Note: the PDK is modified. The flow below ran on ASAP7 with modified .lib files, in which the cells' delays, pin capacitances and power were randomly rescaled. The results are therefore not those of the original ASAP7. The other PDK files (.lef, .gds, wire RC) are unchanged.

`config.mk`:
```
export PLATFORM = asap7
export DESIGN_NAME = arith_seq_divider
export DESIGN_NICKNAME = d
export VERILOG_FILES = /design/src/rtl/arith_seq_divider.sv
export SDC_FILE = /design/constraint.sdc
export NUM_CORES = 1
export LEC_CHECK = 0
export BUFFER_PORTS_ARGS = -buffer_cell BUFx3_ASAP7_75t_R
export CORE_MARGIN = 1
export CORE_UTILIZATION = 37
export CORNER = TC
export DETAILED_ROUTE_END_ITERATION = 12
export GPL_ROUTABILITY_DRIVEN = 0
export GPL_TIMING_DRIVEN = 0
export PLACE_DENSITY = 0.64
export SYNTH_ARGS = -nofsm -noshare
export SYNTH_HDL_FRONTEND = slang
export SYNTH_SLANG_ARGS = --single-unit
export TC_NLDM_LIB_FILES = /design/modified/asap7sc7p5t_AO_RVT_TT_nldm_211120.lib /design/modified/asap7sc7p5t_INVBUF_RVT_TT_nldm_220122.lib /design/modified/asap7sc7p5t_OA_RVT_TT_nldm_211120.lib /design/modified/asap7sc7p5t_SIMPLE_RVT_TT_nldm_211120.lib /design/modified/asap7sc7p5t_SEQ_RVT_TT_nldm_220123.lib
```
`constraint.sdc`:
```
# times in ps, capacitances in fF
create_clock -name clk -period 259 [get_ports clk]
set_clock_uncertainty 5 [all_clocks]
set_input_delay 51.8 -clock clk [delete_from_list [all_inputs] [get_ports clk]]
set_output_delay 51.8 -clock clk [all_outputs]
set_load 0.5 [all_outputs]
```
`src/rtl/arith_seq_divider.sv`:
```
// -----------------------------------------------------------------------------
// arith_seq_divider
//
// Iterative signed divider. It produces one quotient bit per cycle using
// restoring shift-subtract on operand magnitudes, then applies the signs.
// The quotient truncates toward zero and the remainder takes the sign of the
// dividend. A start/busy/done handshake connects it to the ALU control
// sequencer.
//
// Compile-time option:
//   DIV_REMAINDER_EN  defined   : R carries the sign-corrected remainder.
//                     undefined : R is tied to 0. Q, the flags and the
//                                 latency are unchanged.
//
// Parameters:
//   N         operand/result width in bits (N >= 2)
//
// Ports:
//   clk       rising-edge clock
//   rst       synchronous active-high reset
//   start     request; sampled only while idle
//   A, B      signed dividend / divisor, captured on an accepted start
//   busy      high whenever the unit is not idle
//   done      one-cycle pulse; results are valid from this cycle on
//   Q, R      signed quotient / remainder
//   Zero      Q == 0
//   Overflow  A == -2^(N-1) and B == -1 (Q wraps to -2^(N-1))
//   DivZero   B == 0
//
// Latency: a normal operation raises done N+2 cycles after start is
// accepted. A divide by zero raises done in the following cycle.
// -----------------------------------------------------------------------------
module arith_seq_divider #(
  parameter int N = 8
) (
  input  logic         clk,
  input  logic         rst,
  input  logic         start,
  input  logic [N-1:0] A,
  input  logic [N-1:0] B,
  output logic         busy,
  output logic         done,
  output logic [N-1:0] Q,
  output logic [N-1:0] R,
  output logic         Zero,
  output logic         Overflow,
  output logic         DivZero
);

  localparam int             CW      = $clog2(N);
  localparam logic [CW-1:0]  LAST    = CW'(N - 1);
  localparam logic [N-1:0]   MIN_VAL = {1'b1, {(N-1){1'b0}}};
  localparam logic [N-1:0]   ONE     = {{(N-1){1'b0}}, 1'b1};

  typedef enum logic [1:0] {
    S_IDLE,
    S_CALC,
    S_FIX,
    S_DONE
  } state_t;

  state_t        state_q;

  // Datapath state. dvd_q shifts the dividend magnitude out at the top and
  // collects quotient bits at the bottom, so it holds |Q| when CALC ends.
  logic [N-1:0]  dvd_q;
  logic [N-1:0]  bmag_q;
  logic [N-1:0]  rem_q;
  logic [CW-1:0] cnt_q;
  logic          sign_q_q;
  logic          ovf_pend_q;

  // Registered outputs.
  logic          busy_q;
  logic          done_q;
  logic [N-1:0]  q_q;
  logic          zero_q;
  logic          ovf_q;
  logic          dz_q;

`ifdef DIV_REMAINDER_EN
  logic          sign_r_q;
  logic [N-1:0]  r_q;
  logic [N-1:0]  r_fix_d;
`endif

  // Combinational helpers.
  logic [N-1:0]  a_mag_d;
  logic [N-1:0]  b_mag_d;
  logic [N-1:0]  q_fix_d;
  logic [N:0]    shift_d;
  logic [N:0]    trial_d;

  // The magnitude of -2^(N-1) wraps back to the bit pattern 100..0. Read as
  // unsigned, that pattern is exactly 2^(N-1), so no extra bit is needed.
  //
  // The partial remainder is always smaller than |B| <= 2^(N-1), so it fits
  // in N bits. Only the shifted value and the trial difference need the
  // (N+1)-th bit.
  always_comb begin
    a_mag_d = A[N-1] ? (~A + ONE) : A;
    b_mag_d = B[N-1] ? (~B + ONE) : B;
    shift_d = {rem_q, dvd_q[N-1]};
    trial_d = shift_d - {1'b0, bmag_q};
    q_fix_d = sign_q_q ? (~dvd_q + ONE) : dvd_q;
`ifdef DIV_REMAINDER_EN
    r_fix_d = sign_r_q ? (~rem_q + ONE) : rem_q;
`endif
  end

  // NOTE: sequential state is written only with non-blocking assignments.
  // All registers in one edge-triggered block then update together, so their
  // order inside the block does not matter.
  always_ff @(posedge clk) begin
    if (rst) begin
      // NOTE: reset clears only the control state and the visible outputs.
      // The operand and partial-result registers are always reloaded on an
      // accepted start, so they are left without a reset.
      state_q <= S_IDLE;
      busy_q  <= 1'b0;
      done_q  <= 1'b0;
      q_q     <= '0;
      zero_q  <= 1'b0;
      ovf_q   <= 1'b0;
      dz_q    <= 1'b0;
`ifdef DIV_REMAINDER_EN
      r_q     <= '0;
`endif
    end else begin
      case (state_q)
        S_IDLE: begin
          if (start) begin
            dvd_q      <= a_mag_d;
            bmag_q     <= b_mag_d;
            rem_q      <= '0;
            cnt_q      <= '0;
            sign_q_q   <= A[N-1] ^ B[N-1];
            ovf_pend_q <= (A == MIN_VAL) && (B == '1);
`ifdef DIV_REMAINDER_EN
            sign_r_q   <= A[N-1];
`endif
            busy_q     <= 1'b1;
            if (B == '0) begin
              // Divide by zero skips the iteration and reports at once.
              q_q     <= '0;
              zero_q  <= 1'b1;
              ovf_q   <= 1'b0;
              dz_q    <= 1'b1;
`ifdef DIV_REMAINDER_EN
              r_q     <= A;
`endif
              done_q  <= 1'b1;
              state_q <= S_DONE;
            end else begin
              state_q <= S_CALC;
            end
          end
        end

        S_CALC: begin
          // Restoring step: keep the subtraction only when it does not
          // borrow. A borrow shows up as the top bit of the trial difference.
          if (!trial_d[N]) begin
            rem_q <= trial_d[N-1:0];
            dvd_q <= {dvd_q[N-2:0], 1'b1};
          end else begin
            rem_q <= shift_d[N-1:0];
            dvd_q <= {dvd_q[N-2:0], 1'b0};
          end
          cnt_q <= cnt_q + CW'(1);
          if (cnt_q == LAST) begin
            state_q <= S_FIX;
          end
        end

        S_FIX: begin
          q_q     <= q_fix_d;
          zero_q  <= (q_fix_d == '0);
          ovf_q   <= ovf_pend_q;
          dz_q    <= 1'b0;
`ifdef DIV_REMAINDER_EN
          r_q     <= r_fix_d;
`endif
          done_q  <= 1'b1;
          state_q <= S_DONE;
        end

        S_DONE: begin
          done_q  <= 1'b0;
          busy_q  <= 1'b0;
          state_q <= S_IDLE;
        end

        default: begin
          state_q <= S_IDLE;
        end
      endcase
    end
  end

  assign busy     = busy_q;
  assign done     = done_q;
  assign Q        = q_q;
  assign Zero     = zero_q;
  assign Overflow = ovf_q;
  assign DivZero  = dz_q;
`ifdef DIV_REMAINDER_EN
  assign R        = r_q;
`else
  assign R        = '0;
`endif

endmodule

```
`asap7_excerpts/config.mk`:
```
# From asap7/config.mk (excerpt)
# A value set with ?= is a default, which the design's own settings replace.
export DONT_USE_CELLS          = *x1p*_ASAP7* *xp*_ASAP7*
export DONT_USE_CELLS          += SDF* ICG*
export PLACE_DENSITY ?= 0.60
export MIN_ROUTING_LAYER       ?= M2
export MIN_CLK_ROUTING_LAYER   ?= M4
export MAX_ROUTING_LAYER       ?= M7
```
`asap7_excerpts/tech.lef`:
```
# From asap7/lef/asap7_tech_1x_201209.lef (excerpt)
LAYER M1
  TYPE ROUTING ;
  DIRECTION VERTICAL ;
  PITCH 0.036 ;
  WIDTH 0.018 ;
END M1
LAYER M2
  TYPE ROUTING ;
  DIRECTION HORIZONTAL ;
  WIDTH 0.018 ;
  PITCH 0.045 0.036 ;
END M2
LAYER M3
  TYPE ROUTING ;
  DIRECTION VERTICAL ;
  PITCH 0.036 ;
  WIDTH 0.018 ;
END M3
LAYER M4
  TYPE ROUTING ;
  DIRECTION HORIZONTAL ;
  PITCH 0.048 ;
  WIDTH 0.024 ;
END M4
LAYER M5
  TYPE ROUTING ;
  DIRECTION VERTICAL ;
  PITCH 0.048 ;
  WIDTH 0.024 ;
END M5
LAYER M6
  TYPE ROUTING ;
  DIRECTION HORIZONTAL ;
  PITCH 0.064 ;
  WIDTH 0.032 ;
END M6
LAYER M7
  TYPE ROUTING ;
  DIRECTION VERTICAL ;
  PITCH 0.064 ;
  WIDTH 0.032 ;
  TYPE ROUTING ;
  DIRECTION VERTICAL ;
END M7
# From asap7/lef/asap7sc7p5t_28_R_1x_220121a.lef (excerpt)
SITE asap7sc7p5t
  CLASS CORE ;
  SIZE 0.054 BY 0.270 ;
END asap7sc7p5t
```
`asap7_excerpts/setRC.tcl`:
```
# From asap7/setRC.tcl (excerpt)
# kohm/um and fF/um, for estimates until the routed wires are extracted.
set_layer_rc -layer M2 -resistance 4.62311E-02 -capacitance 1.84542E-01
set_layer_rc -layer M3 -resistance 3.63251E-02 -capacitance 1.53955E-01
set_layer_rc -layer M4 -resistance 2.03083E-02 -capacitance 1.89434E-01
set_layer_rc -layer M5 -resistance 1.93005E-02 -capacitance 1.71593E-01
set_layer_rc -layer M6 -resistance 1.18619E-02 -capacitance 1.76146E-01
set_layer_rc -layer M7 -resistance 1.25311E-02 -capacitance 1.47030E-01
set_wire_rc -signal -resistance 3.23151E-02 -capacitance 1.73323E-01
set_wire_rc -clock -resistance 5.13971E-02 -capacitance 1.44549E-01
```
`asap7_excerpts/modified/cells.lib`:
```
/* modified .lib: these are not the original PDK's values */
/* An excerpt, not the whole library; the values are the modified ones that the flow read. Cells:
   for some kinds of gate, the type with the most total area after synthesis of run 1. It also
   covers part of the worst setup path after layout of run 1. Delay tables are given for some arcs
   of that path, cut to the rows and columns near its slews and loads. Where several tables fit an
   arc's edges, the slowest sets its delay; tables that set no delay on this path are left out.
   Further tables are examples, with their first few index points only. All files have the units and
   conditions of the first. Everything else is left out. */
/* /design/modified/asap7sc7p5t_AO_RVT_TT_nldm_211120.lib (modified) */
library (asap7sc7p5t_AO_RVT_TT_nldm_211120) {
  delay_model : table_lookup;
  capacitive_load_unit (1,ff);
  leakage_power_unit : "1pW";
  time_unit : "1ps";
  voltage_unit : "1V";
  input_threshold_pct_fall : 50;
  input_threshold_pct_rise : 50;
  nom_voltage : 0.7;
  output_threshold_pct_fall : 50;
  output_threshold_pct_rise : 50;
  slew_lower_threshold_pct_fall : 10;
  slew_lower_threshold_pct_rise : 10;
  slew_upper_threshold_pct_fall : 90;
  slew_upper_threshold_pct_rise : 90;
  lu_table_template (delay_template_7x7_x1) {
    variable_1 : input_net_transition;
    variable_2 : total_output_net_capacitance;
  }
  cell (AO221x1_ASAP7_75t_R) {
    area : 0.1458;
    pin (Y) {
      direction : output;
      function : "(A1 * A2) + (B1 * B2) + (C)";
      max_capacitance : 46.08;
      timing () {
        related_pin : "B2";
        timing_sense : positive_unate;
        timing_type : combinational;
        when : "(A1 * !A2 * B1 * !C)";
        cell_fall (delay_template_7x7_x1) {
          index_1 ("5, 10, 20");
          index_2 ("0.72, 1.44");
          values ( \
            "24.1837, 27.3541", \
            "25.2801, 28.4442", \
            "27.79, 30.9591" \
          );
        }
      }
    }
    pin (A1) {
      direction : input;
      capacitance : 0.391685;
      rise_capacitance : 0.385884;
      fall_capacitance : 0.391685;
    }
    pin (A2) {
      direction : input;
      capacitance : 0.363213;
      rise_capacitance : 0.361375;
      fall_capacitance : 0.363213;
    }
    pin (B1) {
      direction : input;
      capacitance : 0.429804;
      rise_capacitance : 0.429645;
      fall_capacitance : 0.429804;
    }
    pin (B2) {
      direction : input;
      capacitance : 0.402512;
      rise_capacitance : 0.402512;
      fall_capacitance : 0.397906;
    }
    pin (C) {
      direction : input;
      capacitance : 0.399776;
      rise_capacitance : 0.394459;
      fall_capacitance : 0.399776;
    }
  }
  cell (AOI21x1_ASAP7_75t_R) {
    area : 0.11664;
    leakage_power () {
      value : 133.307;
    }
    pin (Y) {
      direction : output;
      function : "(!A1 * !B) + (!A2 * !B)";
      max_capacitance : 23.04;
    }
    pin (A1) {
      direction : input;
      capacitance : 0.923392;
      rise_capacitance : 0.912029;
      fall_capacitance : 0.923392;
    }
    pin (A2) {
      direction : input;
      capacitance : 0.79953;
      rise_capacitance : 0.79953;
      fall_capacitance : 0.798846;
    }
    pin (B) {
      direction : input;
      capacitance : 0.941527;
      rise_capacitance : 0.941527;
      fall_capacitance : 0.939892;
    }
  }
}
/* /design/modified/asap7sc7p5t_INVBUF_RVT_TT_nldm_220122.lib (modified) */
library (asap7sc7p5t_INVBUF_RVT_TT_nldm_211120) {
  lu_table_template (delay_template_7x7_x1) {
    variable_1 : input_net_transition;
    variable_2 : total_output_net_capacitance;
  }
  cell (BUFx2_ASAP7_75t_R) {
    area : 0.0729;
    leakage_power () {
      value : 145.976;
    }
    pin (Y) {
      direction : output;
      function : "A";
      max_capacitance : 92.16;
    }
    pin (A) {
      direction : input;
      capacitance : 0.587707;
      rise_capacitance : 0.587707;
      fall_capacitance : 0.587653;
    }
  }
  cell (BUFx3_ASAP7_75t_R) {
    area : 0.08748;
    pin (Y) {
      direction : output;
      function : "A";
      max_capacitance : 92.16;
      timing () {
        related_pin : "A";
        timing_sense : positive_unate;
        timing_type : combinational;
        cell_fall (delay_template_7x7_x1) {
          index_1 ("10, 20, 40, 80");
          index_2 ("1.44, 2.88, 5.76");
          values ( \
            "15.583, 17.4814, 20.6751", \
            "18.7191, 20.6009, 23.7769", \
            "23.9943, 25.974, 29.2552", \
            "31.2817, 33.4115, 36.8841" \
          );
        }
      }
    }
    pin (A) {
      direction : input;
      capacitance : 0.692549;
      rise_capacitance : 0.692549;
      fall_capacitance : 0.692523;
    }
  }
  cell (INVx1_ASAP7_75t_R) {
    area : 0.04374;
    leakage_power () {
      value : 61.3906;
    }
    pin (Y) {
      direction : output;
      function : "!A";
      max_capacitance : 46.08;
    }
    pin (A) {
      direction : input;
      capacitance : 0.495942;
      rise_capacitance : 0.495942;
      fall_capacitance : 0.495718;
    }
  }
  cell (INVx2_ASAP7_75t_R) {
    area : 0.05832;
    pin (Y) {
      direction : output;
      function : "!A";
      max_capacitance : 92.16;
      timing () {
        related_pin : "A";
        timing_sense : negative_unate;
        timing_type : combinational;
        cell_rise (delay_template_7x7_x1) {
          index_1 ("10, 20");
          index_2 ("1.44, 2.88");
          values ( \
            "6.54069, 8.83805", \
            "8.74585, 11.7072" \
          );
        }
      }
    }
    pin (A) {
      direction : input;
      capacitance : 0.954248;
      rise_capacitance : 0.954248;
      fall_capacitance : 0.953288;
    }
  }
}
/* /design/modified/asap7sc7p5t_OA_RVT_TT_nldm_211120.lib (modified) */
library (asap7sc7p5t_OA_RVT_TT_nldm_211120) {
  lu_table_template (delay_template_7x7_x1) {
    variable_1 : input_net_transition;
    variable_2 : total_output_net_capacitance;
  }
  power_lut_template (power_template_7x7_x1) {
    variable_1 : input_transition_time;
    variable_2 : total_output_net_capacitance;
  }
  cell (OA21x2_ASAP7_75t_R) {
    area : 0.10206;
    leakage_power () {
      value : 200.939;
    }
    pin (Y) {
      direction : output;
      function : "(A1 * B) + (A2 * B)";
      max_capacitance : 92.16;
      timing () {
        related_pin : "A1";
        timing_sense : positive_unate;
        timing_type : combinational;
        cell_rise (delay_template_7x7_x1) {
          index_1 ("5, 10");
          index_2 ("1.44, 2.88, 5.76");
          values ( \
            "18.7211, 21.9943, 27.6755", \
            "20.0709, 23.3419, 29.0161" \
          );
        }
      }
      internal_power () {
        related_pin : "B";
        when : "(!A1 * A2)";
        rise_power (power_template_7x7_x1) {
          index_1 ("5, 10, 20");
          index_2 ("1.44, 2.88, 5.76");
          values ( \
            "0.205958, 0.215911, 0.226009", \
            "0.201568, 0.21122, 0.221576", \
            "0.196606, 0.201074, 0.212322" \
          );
        }
      }
    }
    pin (A1) {
      direction : input;
      capacitance : 0.471481;
      rise_capacitance : 0.465073;
      fall_capacitance : 0.471481;
    }
    pin (A2) {
      direction : input;
      capacitance : 0.497157;
      rise_capacitance : 0.496335;
      fall_capacitance : 0.497157;
    }
    pin (B) {
      direction : input;
      capacitance : 0.486756;
      rise_capacitance : 0.486756;
      fall_capacitance : 0.480344;
    }
  }
}
/* /design/modified/asap7sc7p5t_SIMPLE_RVT_TT_nldm_211120.lib (modified) */
library (asap7sc7p5t_SIMPLE_RVT_TT_nldm_211120) {
  lu_table_template (delay_template_7x7_x1) {
    variable_1 : input_net_transition;
    variable_2 : total_output_net_capacitance;
  }
  power_lut_template (power_template_7x7_x1) {
    variable_1 : input_transition_time;
    variable_2 : total_output_net_capacitance;
  }
  cell (AND2x2_ASAP7_75t_R) {
    area : 0.08748;
    leakage_power () {
      value : 179.743;
    }
    pin (Y) {
      direction : output;
      function : "(A * B)";
      max_capacitance : 92.16;
    }
    pin (A) {
      direction : input;
      capacitance : 0.425327;
      rise_capacitance : 0.425327;
      fall_capacitance : 0.413691;
    }
    pin (B) {
      direction : input;
      capacitance : 0.463163;
      rise_capacitance : 0.462902;
      fall_capacitance : 0.463163;
    }
  }
  cell (AND2x4_ASAP7_75t_R) {
    area : 0.1458;
    pin (Y) {
      direction : output;
      function : "(A * B)";
      max_capacitance : 184.32;
      timing () {
        related_pin : "B";
        timing_sense : positive_unate;
        timing_type : combinational;
        cell_rise (delay_template_7x7_x1) {
          index_1 ("5, 10");
          index_2 ("2.88, 5.76");
          values ( \
            "11.3921, 13.5836", \
            "12.3091, 14.4931" \
          );
        }
      }
    }
    pin (A) {
      direction : input;
      capacitance : 0.900082;
      rise_capacitance : 0.900082;
      fall_capacitance : 0.880123;
    }
    pin (B) {
      direction : input;
      capacitance : 0.868047;
      rise_capacitance : 0.867196;
      fall_capacitance : 0.868047;
    }
  }
  cell (MAJx2_ASAP7_75t_R) {
    area : 0.13122;
    leakage_power () {
      value : 292.995;
    }
    pin (Y) {
      direction : output;
      function : "(A * B) + (A * C) + (B * C)";
      max_capacitance : 92.16;
      timing () {
        related_pin : "A";
        timing_sense : positive_unate;
        timing_type : combinational;
        when : "(B * !C)";
        cell_fall (delay_template_7x7_x1) {
          index_1 ("5, 10, 20, 40");
          index_2 ("1.44, 2.88");
          values ( \
            "20.2086, 22.9768", \
            "21.2864, 24.0554", \
            "23.7593, 26.5275", \
            "28.6017, 31.3673" \
          );
        }
      }
    }
    pin (A) {
      direction : input;
      capacitance : 0.573713;
      rise_capacitance : 0.573364;
      fall_capacitance : 0.573713;
    }
    pin (B) {
      direction : input;
      capacitance : 1.0826;
      rise_capacitance : 1.07402;
      fall_capacitance : 1.0826;
    }
    pin (C) {
      direction : input;
      capacitance : 0.92065;
      rise_capacitance : 0.92065;
      fall_capacitance : 0.919851;
    }
  }
  cell (NAND2x1_ASAP7_75t_R) {
    area : 0.08748;
    leakage_power () {
      value : 145.064;
    }
    pin (Y) {
      direction : output;
      function : "(!A) + (!B)";
      max_capacitance : 46.08;
      timing () {
        related_pin : "A";
        timing_sense : negative_unate;
        timing_type : combinational;
        cell_rise (delay_template_7x7_x1) {
          index_1 ("5, 10, 20");
          index_2 ("0.72, 1.44");
          values ( \
            "7.26397, 9.33891", \
            "8.46475, 10.6078", \
            "11.0255, 13.1281" \
          );
        }
      }
    }
    pin (A) {
      direction : input;
      capacitance : 0.881263;
      rise_capacitance : 0.881263;
      fall_capacitance : 0.849034;
    }
    pin (B) {
      direction : input;
      capacitance : 0.881395;
      rise_capacitance : 0.88007;
      fall_capacitance : 0.881395;
    }
  }
  cell (NOR2x1_ASAP7_75t_R) {
    area : 0.08748;
    leakage_power () {
      value : 105.04;
    }
    pin (Y) {
      direction : output;
      function : "(!A * !B)";
      max_capacitance : 46.08;
      timing () {
        related_pin : "A";
        timing_sense : negative_unate;
        timing_type : combinational;
        cell_rise (delay_template_7x7_x1) {
          index_1 ("5, 10");
          index_2 ("0.72, 1.44");
          values ( \
            "6.55228, 8.53302", \
            "7.6138, 9.61018" \
          );
        }
      }
    }
    pin (A) {
      direction : input;
      capacitance : 0.941278;
      rise_capacitance : 0.905918;
      fall_capacitance : 0.941278;
    }
    pin (B) {
      direction : input;
      capacitance : 0.956149;
      rise_capacitance : 0.956149;
      fall_capacitance : 0.953827;
    }
  }
  cell (OR3x1_ASAP7_75t_R) {
    area : 0.08748;
    leakage_power () {
      value : 101.75;
    }
    pin (Y) {
      direction : output;
      function : "(A) + (B) + (C)";
      max_capacitance : 46.08;
      timing () {
        related_pin : "C";
        timing_sense : positive_unate;
        timing_type : combinational;
        cell_fall (delay_template_7x7_x1) {
          index_1 ("10, 20");
          index_2 ("0.72, 1.44");
          values ( \
            "24.4222, 27.4435", \
            "26.1765, 29.1936" \
          );
        }
      }
    }
    pin (A) {
      direction : input;
      capacitance : 0.597424;
      rise_capacitance : 0.597424;
      fall_capacitance : 0.595306;
    }
    pin (B) {
      direction : input;
      capacitance : 0.558593;
      rise_capacitance : 0.54716;
      fall_capacitance : 0.558593;
    }
    pin (C) {
      direction : input;
      capacitance : 0.558881;
      rise_capacitance : 0.546383;
      fall_capacitance : 0.558881;
    }
  }
  cell (TIELOx1_ASAP7_75t_R) {
    area : 0.04374;
    leakage_power () {
      value : 2.31783;
    }
    pin (L) {
      direction : output;
      function : "0";
    }
  }
  cell (XNOR2x1_ASAP7_75t_R) {
    area : 0.17496;
    pin (Y) {
      direction : output;
      function : "(A * B) + (!A * !B)";
      max_capacitance : 46.08;
      timing () {
        related_pin : "B";
        timing_sense : positive_unate;
        timing_type : combinational;
        when : "A";
        cell_fall (delay_template_7x7_x1) {
          index_1 ("10, 20");
          index_2 ("2.88, 5.76");
          values ( \
            "23.45, 31.0398", \
            "26.6107, 34.2087" \
          );
        }
      }
    }
    pin (A) {
      direction : input;
      capacitance : 1.33721;
      rise_capacitance : 1.308;
      fall_capacitance : 1.33721;
    }
    pin (B) {
      direction : input;
      capacitance : 1.33439;
      rise_capacitance : 1.32479;
      fall_capacitance : 1.33439;
    }
  }
  cell (XNOR2x2_ASAP7_75t_R) {
    area : 0.16038;
    leakage_power () {
      value : 203.422;
    }
    pin (Y) {
      direction : output;
      function : "(A * B) + (!A * !B)";
      max_capacitance : 92.16;
      internal_power () {
        related_pin : "B";
        when : "!A";
        rise_power (power_template_7x7_x1) {
          index_1 ("5, 10");
          index_2 ("1.44, 2.88");
          values ( \
            "0.509279, 0.51743", \
            "0.505161, 0.512975" \
          );
        }
      }
    }
    pin (A) {
      direction : input;
      capacitance : 0.855936;
      rise_capacitance : 0.852186;
      fall_capacitance : 0.855936;
    }
    pin (B) {
      direction : input;
      capacitance : 0.827506;
      rise_capacitance : 0.827506;
      fall_capacitance : 0.735478;
    }
  }
}
/* /design/modified/asap7sc7p5t_SEQ_RVT_TT_nldm_220123.lib (modified) */
library (asap7sc7p5t_SEQ_RVT_TT_nldm_220123) {
  lu_table_template (delay_template_7x7) {
    variable_1 : input_net_transition;
    variable_2 : total_output_net_capacitance;
  }
  power_lut_template (passive_power_template_7x1) {
    variable_1 : input_transition_time;
  }
  cell (DFFHQNx1_ASAP7_75t_R) {
    area : 0.2916;
    leakage_power () {
      value : 408.932;
    }
    pin (QN) {
      direction : output;
      function : "IQN";
      max_capacitance : 46.08;
      timing () {
        related_pin : "CLK";
        timing_sense : non_unate;
        timing_type : rising_edge;
        cell_fall (delay_template_7x7) {
          index_1 ("20, 40");
          index_2 ("1.44, 2.88");
          values ( \
            "28.3761, 32.6167", \
            "31.2471, 35.4869" \
          );
        }
      }
    }
    pin (CLK) {
      direction : input;
      capacitance : 0.370294;
      rise_capacitance : 0.370084;
      fall_capacitance : 0.370294;
      internal_power () {
        when : "(!D * !QN)";
        fall_power (passive_power_template_7x1) {
          index_1 ("5, 10, 20");
          values ( \
            "0.608267, 0.604629, 0.598376" \
          );
        }
      }
    }
    pin (D) {
      direction : input;
      capacitance : 0.435881;
      rise_capacitance : 0.435881;
      fall_capacitance : 0.433451;
    }
    ff (IQN,IQNN) {
      clocked_on : "CLK";
      next_state : "!D";
    }
  }
}
```
(results with the modified .lib)
---- After elaboration in Yosys (flattened, before gate mapping) ----
Cells that the tools add are included.
operators by class
  add/sub/neg operators ................... 5
  $mul .................................... 0
  divide/modulo/power cells ............... 0
  magnitude comparators ................... 0
  equality and inequality tests ........... 9
  shift-type cells ........................ 0
  mux-type cells .......................... 28
  bitwise gates (word level) .............. 5
  reduce and logical (&&, ||, !) cells .... 14
operators by type and width
  kind                                                 number
  2-to-1 mux 8 bit                                     7
  case mux 8 bit (2 select lines)                      3
  adder 8 x 1 -> 8 bit, second input constant          3
  NOT 8 bit                                            3
  equality test 8 bit, second input constant           2
  zero test 8 bit                                      2
  AND reduction 3 bit                                  4
  subtractor 9 x 8 -> 9 bit                            1
  case mux 1 bit (2 select lines)                      4
  case mux 2 bit (4 select lines)                      1
  2-to-1 mux 7 bit                                     1
  2-to-1 mux 1 bit                                     6
  2-to-1 mux 2 bit                                     3
  inequality test 2 bit, second input constant         3
  case mux 3 bit (2 select lines)                      1
  nonzero test 2 bit                                   3
  equality test 2 bit, second input constant           2
  AND reduction 2 bit                                  2
  adder 3 x 1 -> 3 bit, second input constant          1
  equality test 3 bit, second input constant           1
  2-to-1 mux 3 bit                                     1
  case mux 1 bit (3 select lines)                      1
  nonzero test 3 bit                                   1
  equality test 2 x 1 -> 1 bit, second input constant  1
  4 further kinds                                      4
storage, ports and cells
  register bits after elaboration ......... 44
  bits in latches ......................... 0
  bits in writable memories ............... 0
  ROM bits ................................ 0
  input port bits ......................... 19
  memories kept ........................... 0

---- Depth between registers and ports, before layout ----
Gate-level depths: netlist of run 1.
  depth in word-level cells ............... 5
  gate-level depth with buffers ........... 11

---- Least setup slack after synthesis of run 1 ----
Ideal clock, no wire load.
  kind .................................... register -> register
  start point ............................. register bmag_q[0]
  end point ............................... register rem_q[1]
  library setup time ...................... 2.4 ps
  data arrival time ....................... 245.6 ps
  data required time ...................... 251.6 ps
  setup slack ............................. 6.0 ps
  cell stages (with the launch flop) ...... 12
  buffers on the path ..................... 2
  cells stage by stage .................... DFFHQNx1 -> INVx1 -> AND2x2 -> FAx1 -> MAJx2 -> MAJx2 -> AO221x1 -> XNOR2x1 -> BUFx6f -> NOR2x1 -> AO221x2 -> BUFx3
on the way
  cells in the longest elaborated chain, start to end .. 3
RTL lines
  element                          line  text
  from (decl)                      67    logic [N-1:0] bmag_q;
  from (signal assigned)           134   bmag_q <= b_mag_d;
  subtractor 9 x 8 -> 9 bit        104   trial_d = shift_d - {1'b0, bmag_q};
  2-to-1 mux 8 bit                 163   if (!trial_d[N]) begin
  case mux 8 bit (2 select lines)  130   case (state_q)
  to (signal assigned)             164   rem_q <= trial_d[N-1:0];
  to (signal assigned)             167   rem_q <= shift_d[N-1:0];
  to (decl)                        68    logic [N-1:0] rem_q;
Every way passes these cells.
A chain may end at the register's enable or synchronous reset.

---- Worst setup path in the final report of run 1 ----
  start point ............................. register bmag_q[0]
  end point ............................... register rem_q[0]
The elaborated chain is that of the path after synthesis.

---- Cells and area after synthesis of run 1, for the excerpt's cell types ----
instances and area
  cell type                      number  area of all instances (um^2)
  DFFHQNx1                       44      12.830
  XNOR2x2                        23      3.689
  OA21x2                         23      2.347
  AND2x2                         24      2.100
  OR3x1                          19      1.662
  INVx1                          35      1.531
  AOI21x1                        13      1.516
  BUFx2                          20      1.458
  NAND2x1                        13      1.137
  BUFx3                          8       0.700
  MAJx2                          3       0.394
  NOR2x1                         3       0.262
  XNOR2x1                        1       0.175
  AO221x1                        1       0.146
  INVx2                          1       0.058
  TIELOx1                        1       0.044
  types not in the excerpt (21)  97      11.372
  all cells                      329     41.422

---- Worst setup path after layout of run 1, arc by arc ----
Loads are pin plus wire capacitance. Wire resistance can move a delay away from a plain table lookup.
launch
  kind .................................... register -> register
  clock arrival at the launching flip-flop .. 44.5 ps
arcs
  cell type  timing arc  edge in and out  wire delay to the input (ps)  slew at the input (ps)  load (fF)  arc delay (ps)
  DFFHQNx1   CLK->QN     rise->fall       0.0                           27.8                    1.86       30.7
  INVx2      A->Y        fall->rise       0.1                           14.6                    1.71       8.0
  AND2x4     B->Y        rise->rise       0.1                           9.1                     1.56       11.1
  FAx1       CI->CON     rise->fall       0.1                           5.3                     1.36       14.1
  MAJx2      A->Y        fall->fall       0.1                           23.6                    0.81       23.4
  MAJx2      A->Y        fall->fall       0.1                           7.9                     1.36       20.6
  AO221x1    B2->Y       fall->fall       0.1                           9.3                     1.39       28.0
  XNOR2x1    B->Y        fall->fall       0.1                           14.8                    3.60       26.8
  BUFx3      A->Y        fall->fall       0.2                           26.2                    2.73       21.8
  OR3x1      C->Y        fall->fall       0.6                           10.1                    0.66       24.2
  AO32x1     A2->Y       fall->fall       0.1                           9.5                     1.05       27.0
  BUFx3      A->Y        fall->fall       0.2                           12.4                    0.59       15.2
at the end point
  data arrival time ....................... 297.1 ps
  data required time ...................... 297.5 ps
  setup slack ............................. 0.4 ps

(results with the modified .lib)
==> results of run 1 <==
[per-layer routing]
layer / global-route usage, % / vias to the layer above / routed length (microns)
M2: 13.8 / 1591 / 320
M4: 2.00 / 19 / 54
M6: 0 / 0 / 0
M5: 2.04 / 0 / 23
M1: - / 1219 / -
M3: 10.9 / 105 / 353
M7: 0 / - / 0
[power groups by stage]
stage	clock [uW]	combinational, uW	sequential (uW)
after floorplan	0	288	321
after detailed placement	0	324	327
after CTS	107	359	316
after global routing	114	378	321
after global placement	0	322	327
final	105	363	317
[through the flow]
step	setup TNS (ps)	utilization, %	area, sq um	hold WS (ps)
final	0	44.6	48.2	8.50
after CTS	0	44.4	48.0	7.32
after global placement	-208	43.2	46.7	25.6
after floorplan	0	-	41.7	22.6
after detailed placement	-224	43.2	46.7	25.3
after global routing	-5.64	44.6	48.2	4.56
[final cells by class]
class	instances	area, sq um
Clock buffer	6	0.481
Timing Repair Buffer	41	3.65
Tap cell	76	2.22
Clock inverter	1	0.0875
Tie cell	8	0.350
Sequential cell	44	12.9
Buffer	28	2.22
Fill cell	588	59.9
Multi-Input combinational cell	219	24.7
Inverter	36	1.62
[timing repair]
action                                  in CTS  in global routing
gates resized for setup                      2                  3
setup buffers                                8                  2
hold buffers                                 0                  0
pin swaps                                    5                  6
endpoints found under the setup margin       9                  7
[kinds of logic (layout without fill, tap and decap cells)]
family,after synthesis,in the layout,synth area share [%]
compound gates,104,104,29.4
xor+xnor,27,27,10.5
flops,44,44,31.0
fa+ha+maj,5,5,1.80
other cells,1,8,0.106
simple gates,83,83,17.8
buf+inv,65,112,9.40
[sequential cells by signal, summed over array words and instances, names as in the netlist]
| signal | flops |
|---|---|
| Overflow | 1 |
| rem_q | 8 |
| Zero | 1 |
| ovf_pend_q | 1 |
| cnt_q | 3 |
| done | 1 |
| dvd_q | 8 |
| busy | 1 |
| state_q | 2 |
| bmag_q | 8 |
| Q | 8 |
| DivZero | 1 |
| sign_q_q | 1 |
[cell usage in the layout, fill, tap and decap left out, drive strengths merged, types with 2 or more instances in the layout]
cell    synthesis  layout
MAJ             4       4
OR2             7       7
AO21           16      16
XNOR2          24      24
AOI22           2       2
INV            36      37
AND2           24      24
NOR2            3       3
AND3           11      11
BUF            29      75
NAND2          13      13
OA211          12      12
AO221           3       3
OR4             2       2
AOI21          13      13
OR3            19      19
OAI21          13      13
AO211           2       2
DFFHQN         44      44
OAI22          10      10
AO32            7       7
OR5             2       2
TIELO           1       8
OA21           23      23
XOR2            3       3
[worst paths after layout]
check               end  startpoint  cells past startpoint  slack (ps)
max            rem_q[0]   bmag_q[0]                     11         0.4
min          state_q[1]         rst                      2           8
max reg2reg    rem_q[0]   bmag_q[0]                     11         0.4
min reg2reg  ovf_pend_q  ovf_pend_q                      1          25
==> impl_metrics.yaml, run 1 <==
critical_path:
  critPathRequiredTime_ps: 297
  crit_type: "reg2reg"
  slowest_stage: "DFFHQNx1"
  slowest_delay_ps: 31
  path_cells: "INVx2 -> AND2x4 -> FAx1 -> MAJx2 -> MAJx2 -> AO221x1 -> XNOR2x1 -> BUFx3 -> OR3x1 -> AO32x1 -> BUFx3"
  cpLargestDelayFamily: "adder cells"
  cp.arrival_ps: 297
  crit_path_end_kind: "flip-flop"
  cp-start-kind: "flip-flop"
  path_buf_inv: 3
  worst-path-max-fanout: 3
sta:
  period_share_pct: 99.9
  setup_violations: 0
  hold_viol_final: 0
  slew_viol_final: 0
  fin_crit_ps: 259
  relSlewSlack_pct: 82.0
  rsz0062_at_grt: "yes"
  fmax_mhz: 3870
  worstMarginPinSlew_ps: 57.6
  worst_slack_ps: 0.363
die:
  rows: 38
  die-height_microns: 12.6
  initial_core_util_pct: 38.3
  die-area_sq_um: 158
  fp.dieW_microns: 12.6
  ios: 40
  coreArea_sq_um: 108
synthesis:
  yosysMostFrequentCell: "DFFHQNx1"
  synth_ff_type: "DFFHQNx1"
  yosys_warnings: 1
  synth.top_cell.area_share_pct: 31.0
  async_reset_ff_share_pct: 0
  synth.avg_cell_area_sq_um: 0.126
  synthesis.area_sq_um: 41.4
  ys_ff_latch: 44
  synth_area_leader_cell: "DFFHQNx1"
  seq_area_frac_synth_pct: 31.0
  ys_types: 37
  yosys-top-cells-area: "DFFHQNx1 (31%), XNOR2x2 (8.9%), OA21x2 (5.7%)"
  syn_inst: 329
  synth_common_cells: "DFFHQNx1 (44), INVx1 (35), AND2x2 (24)"
worst_hold_path:
  hold_class: "in2reg"
power:
  p_sw_share_pct: 28.1
  leakage_uw: 0.0561
  clockPowerShare_pct: 13.3
  ir_drop_uv: 4400
  power.switching_uw: 221
  p_int_uw: 564
  p_per_area_nw_per_um2: 16300
  p_comb_share_pct: 46.3
  pwr-share-seq_pct: 40.4
  total_power_uw: 785
routing:
  antenna_left: 0
  routed_wl_microns: 751
  drt_first_pass_iters: 3
  wl_per_cell_microns: 1.64
  via_count: 2934
  routed_via_density: 6.39
  drc: 0
  drt_iter0_drc: 47
final_layout:
  syn_to_final_growth_pct: 16.3
  num_antenna_cells: 0
  drive_gt1_share_pct: 47.8
  layout.nets: 403
  stdcell_count: 459
place:
  detailedPlace.worstSlack_ps: -14.5
  io_buffers: 31
  post-dp-hpwl_microns: 571
  numPlacedInstances: 443
clock_tree:
  path_clk_slew_ps: 32
  clock_latency_ps: 47
  cts_buffers: 5
  clockBufferDepth: 2
  root_buffer: "BUFx2"
  cts_sinks: 44
  cts_tree: "done"
  cts.htree.levels: 2
global_routing:
  track_usage_pct: 5.86
  grt.overflow.total: 0
  grt_pass1_wl_mm: 1.24
  grt_pass1_vias: 2706
  grt_max_degree: 14
job:
  cap_violations: 0
outcome:
  status: "finished, final reports clean"
(Power assumes the default switching activity.)
==> inputs of run 2 (changes only) <==
--- a/config.mk
+++ b/config.mk
@@ -12,6 +12,7 @@
 export DETAILED_ROUTE_END_ITERATION = 12
 export GPL_ROUTABILITY_DRIVEN = 0
 export GPL_TIMING_DRIVEN = 0
+export MAX_ROUTING_LAYER = M5
 export PLACE_DENSITY = 0.64
 export SYNTH_ARGS = -nofsm -noshare
 export SYNTH_HDL_FRONTEND = slang
(results with the modified .lib)
==> run 2 against run 1 <==
Against the previous run:
- sequential share of layout area did not move
- core utilization did not move
- fmax rose by 0.17%
- final cell count did not move
- sequential cell count did not move
- critical endpoint unchanged
- largest power group unchanged
- highest routed layer unchanged
==> impl_metrics.yaml, run 2 (synthesis gave the netlist of run 1 again) <==
sta:
  period_share_pct: 99.7
  setup-tns-final_ps: 0
  hold_viol_final: 0
  fmax_mhz: 3870
  worstMarginPinSlew_ps: 57.9
  hold_ws_ps: 7.79
  relSlewSlack_pct: 81.9
  slew_viol_final: 0
  rsz0062_at_grt: "yes"
  fin_crit_ps: 258
  setup_violations: 0
place:
  post-dp-hpwl_microns: 571
  numPlacedInstances: 443
  dpl_cell_area_sq_um: 46.7
  io_buffers: 31
critical_path:
  critPathRequiredTime_ps: 298
  crit_type: "reg2reg"
  r2r_start: "bmag_q[0]"
  cp-start-kind: "flip-flop"
  cp.arrival_ps: 297
  crit_start: "bmag_q[0]"
  crit_path_end_kind: "flip-flop"
  worst-path-max-fanout: 3
clock_tree:
  cts_sinks: 44
  cts.htree.levels: 2
  root_buffer: "BUFx2"
  cts_tree: "done"
  path_clk_slew_ps: 32
  clock_latency_ps: 47
  cts_buffers: 5
  clockBufferDepth: 2
routing:
  routed_wl_microns: 751
  wl_per_cell_microns: 1.64
  dr_wl_m4_microns: 34
  wl_m2_microns: 340
  via_count: 2898
  drc: 0
  drt_iter0_drc: 43
  drt_first_pass_iters: 3
  wl_m3_microns: 353
  routed_via_density: 6.31
  antenna_left: 0
global_routing:
  grt.overflow.total: 0
  track_usage_pct: 7.63
  grt_max_degree: 14
  grt_pass1_wl_mm: 1.24
  grt_pass1_vias: 2696
die:
  rows: 38
  initial_core_util_pct: 38.3
  coreArea_sq_um: 108
  fp.dieW_microns: 12.6
  die-height_microns: 12.6
  die-area_sq_um: 158
  ios: 40
final_layout:
  fin_area_sq_um: 48.2
  num_antenna_cells: 0
  drive_gt1_share_pct: 47.8
  stdcell_count: 459
  layout.nets: 403
  syn_to_final_growth_pct: 16.3
  layout_commonest_cell: "BUFx3"
  layout_common_cells: "BUFx3 (47), DFFHQNx1 (42), INVx1 (33)"
job:
  cap_violations: 0
power:
  leakage_uw: 0.0561
  total_power_uw: 786
  ir_drop_uv: 4400
  p_per_area_nw_per_um2: 16300
outcome:
  status: "finished, final reports clean"
worst_hold_path:
  min-delay-start: "rst"
  hold_class: "in2reg"
run 2: cell counts in the layout (fill, tap and decap cells not counted):
Identical to the previous run, type by type.
run 2: layout make-up:
class                   instances  area, sq um
clock inverters                 1       0.0875
tie cells                       8        0.350
repair buffers                 41         3.65
well taps                      76         2.22
clock buffers                   6        0.481
inverters                      36         1.62
multi-input cells             219         24.7
fillers                       588         59.9
flip-flops and latches         44         12.9
plain buffers                  28         2.22
run 2: layer usage:
metal,share of wire (%),up-vias,global-route usage (%)
M6,0,0,-
M4,4.5,21,1.36
M2,45,1551,14.3
M3,47,107,11.0
M5,2.9,0,1.98
M7,0,-,-
M1,-,1219,-
run 2: power by group:
group / total, uW / leakage (uW) / switching, uW / internal (uW)
logic: 364 / 0.0378 / 120 / 243
clock network: 105 / 0.000634 / 57.8 / 47.6
registers: 317 / 0.0177 / 43.6 / 274
total: 786 / 0.0561 / 222 / 564
run 2: critical path, stage by stage, from the launching register on:
cell and delay, ps:
DFFHQNx1 31, INVx2 8, AND2x4 11, FAx1 14, MAJx2 23, MAJx2 21
AO221x1 28, XNOR2x1 27, BUFx3 22, OR3x1 24, AO32x1 27, BUFx3 15
run 2: path summary, 6_finish.rpt:
| path | to | slack [ps] | cells after the start |
|---|---|---|---|
| setup / recovery | rem_q[0] | 0.8 | 11 |
| hold / removal | state_q[1] | 8 | 2 |
| setup reg to reg | rem_q[0] | 0.8 | 11 |
| hold reg to reg | ovf_pend_q | 25 | 1 |
run 2: repair_timing:
item / in CTS / in global routing
pin swaps: 5 / 6
setup buffers: 8 / 2
gates resized for setup: 2 / 3
hold buffers: 0 / 0
setup endpoints to repair: 9 / 7
gates cloned: 0 / 0
run 2: stage by stage:
| stage | util, % | setup WS [ps] |
|---|---|---|
| final | 44.6 | 0.804 |
| after global routing | 44.6 | -3.40 |
| after detailed placement | 43.2 | -14.5 |
| after CTS | 44.4 | 2.25 |
| after floorplan | - | 6.00 |
| after global placement | 43.2 | -15.7 |
==> inputs of run 3 (changes only) <==
--- a/config.mk
+++ b/config.mk
@@ -14,6 +14,7 @@
 export GPL_TIMING_DRIVEN = 0
 export MAX_ROUTING_LAYER = M5
 export PLACE_DENSITY = 0.64
+export REMOVE_ABC_BUFFERS = 1
 export SYNTH_ARGS = -nofsm -noshare
 export SYNTH_HDL_FRONTEND = slang
 export SYNTH_SLANG_ARGS = --single-unit
(results with the modified .lib)
==> run 3 against run 2 <==
Against the previous run:
- clock power grew 24%
- final cell count shrank 7.4%
- total power shrank 5.0%
- design area shrank 5.5%
- via count shrank 4.0%
- sequential cell count is the same
- count of clock-buffer cells in the layout grew 2
- core utilization shrank 2.5 points
- non-clock buffer count shrank 37
- first-iteration DRC count grew 33%
- critical path type unchanged
- largest cell class unchanged
- setup slack gained 6.4 ps
==> impl_metrics.yaml, run 3 (synthesis gave the netlist of run 1 again) <==
outcome:
  status: "finished, final reports clean"
sta:
  worst_slack_ps: 7.23
  rsz0062_at_grt: "no"
  relSlewSlack_pct: 63.3
  worstMarginPinSlew_ps: 117
  hold_ws_ps: 9.62
  fmax_mhz: 3970
  hold_viol_final: 0
  period_share_pct: 97.2
  setup_violations: 0
  slew_viol_final: 0
  fin_crit_ps: 252
final_layout:
  layout.nets: 368
  stdcell_count: 425
  layout_common_cells: "DFFHQNx1 (44), INVx1 (34), BUFx3 (32)"
  fin_area_sq_um: 45.5
  num_antenna_cells: 0
  drive_gt1_share_pct: 41.8
  syn_to_final_growth_pct: 9.89
  layout_commonest_cell: "DFFHQNx1"
  fillers: 575
power:
  p_comb_share_pct: 39.9
  p_sw_share_pct: 28.6
  p_per_area_nw_per_um2: 16400
  ir_drop_uv: 4920
  clockPowerShare_pct: 17.4
  total_power_uw: 747
  leakage_uw: 0.0507
  p_int_uw: 533
  pwr-share-seq_pct: 42.7
  power.switching_uw: 214
clock_tree:
  cts_buffers: 5
  clock_latency_ps: 46
  cts_sinks: 44
  root_buffer: "BUFx2"
  clockBufferDepth: 2
  path_clk_slew_ps: 30
  cts_tree: "done"
  cts.htree.levels: 2
worst_hold_path:
  hold_depth: 2
  min-delay-start: "rst"
  worstHoldEndpoint: "state_q[1]"
  hold_class: "in2reg"
global_routing:
  grt_pass1_vias: 2640
  grt_pass1_wl_mm: 1.19
  track_usage_pct: 7.33
  grt_max_degree: 23
  grt.overflow.total: 0
routing:
  drt_iter0_drc: 57
  routed_via_density: 6.55
  antenna_left: 0
  wl_per_cell_microns: 1.74
  drc: 0
  routed_wl_microns: 739
  via_count: 2783
  drt_first_pass_iters: 4
critical_path:
  rrSetupSlack_ps: 7
  reg2regPathDepth: 8
  rr_endpoint: "rem_q[5]"
  worst-path-max-fanout: 7
  crit_type: "reg2reg"
  crit_start: "dvd_q[7]"
  critPathRequiredTime_ps: 297
  crit_path_end_kind: "flip-flop"
  cp.arrival_ps: 290
  r2r_start: "dvd_q[7]"
  cp-start-kind: "flip-flop"
job:
  cap_violations: 0
place:
  io_buffers: 31
  post-dp-hpwl_microns: 550
  detailedPlace.worstSlack_ps: -31.7
  numPlacedInstances: 414
  dpl_cell_area_sq_um: 44.4
die:
  coreArea_sq_um: 108
  rows: 38
  die-height_microns: 12.6
  die-area_sq_um: 158
  fp.dieW_microns: 12.6
  ios: 40
  initial_core_util_pct: 38.3
==> run 3: cell count changes in the layout (fill, tap and decap cells not counted), moves of 2 or more <==
cell	delta
DFFHQNx1	+2
DFFHQNx2	-2
BUFx3	-15
BUFx2	-20
BUFx6f	-2
==> run 3: cell type report <==
| cell class | count | area, sq um | share of cell area [%] |
|---|---|---|---|
| clock buffer | 8 | 0.714 | 1.57 |
| inverter | 36 | 1.60 | 3.52 |
| multi-input combinational | 221 | 25.0 | 54.9 |
| sequential | 44 | 12.8 | 28.2 |
| tap | 76 | 2.22 | 4.87 |
| tie | 8 | 0.350 | 0.769 |
| timing repair buffer | 32 | 2.80 | 6.15 |
==> run 3: how the worst max path moves through the flow <==
| stage | end | cells after the start |
|---|---|---|
| 4_1_cts | rem_q[0] | 9 |
| 3_5_place_dp | DivZero | 6 |
| 6_report | rem_q[5] | 8 |
| 2_1_floorplan | dvd_q[0] | 9 |
| 5_1_grt | rem_q[0] | 9 |
| 3_3_place_gp | DivZero | 6 |
==> run 3: metal layers <==
layer  track usage (%)  routed length (microns)  up-vias
M1                   -                        -     1149
M2                13.1                      317     1503
M3                11.0                      355      100
M4                1.08                       37       31
M5                2.26                       29        0
M6                   -                        0        0
M7                   -                        0        -
==> run 3: repair_timing <==
| item | CTS | global route |
|---|---|---|
| gates resized for setup | 1 | 2 |
| pin swaps | 1 | 8 |
| setup buffers | 0 | 1 |
| cloned | 1 | 1 |
| setup endpoints to repair | 9 | 8 |
| endpoints found under the hold margin | 0 | 0 |
| hold buffers | 0 | 0 |
==> run 3: power groups by stage <==
stage | logic (uW) | clock network [uW] | registers (uW)
after floorplan | 250 | 0 | 322
after global placement | 281 | 0 | 328
after detailed placement | 283 | 0 | 329
after CTS | 289 | 131 | 319
after global routing | 311 | 137 | 322
final | 298 | 130 | 319
==> run 3: worst max-delay path, cell delays in order, from the launching register on <==
cell      delay, ps
DFFHQNx1         39
AND2x2           17
FAx1             20
MAJx2            23
MAJx2            21
AO221x2          32
XNOR2x2          41
OR3x1            25
AO32x1           25
==> run 3: per-stage QoR <==
step | setup TNS (ps) | utilization [%]
finish | 0 | 42.1
global route | 0 | 42.1
CTS | 0 | 41.9
detailed placement | -372 | 41.1
global placement | -382 | 41.1
floorplan | -0.513 | -
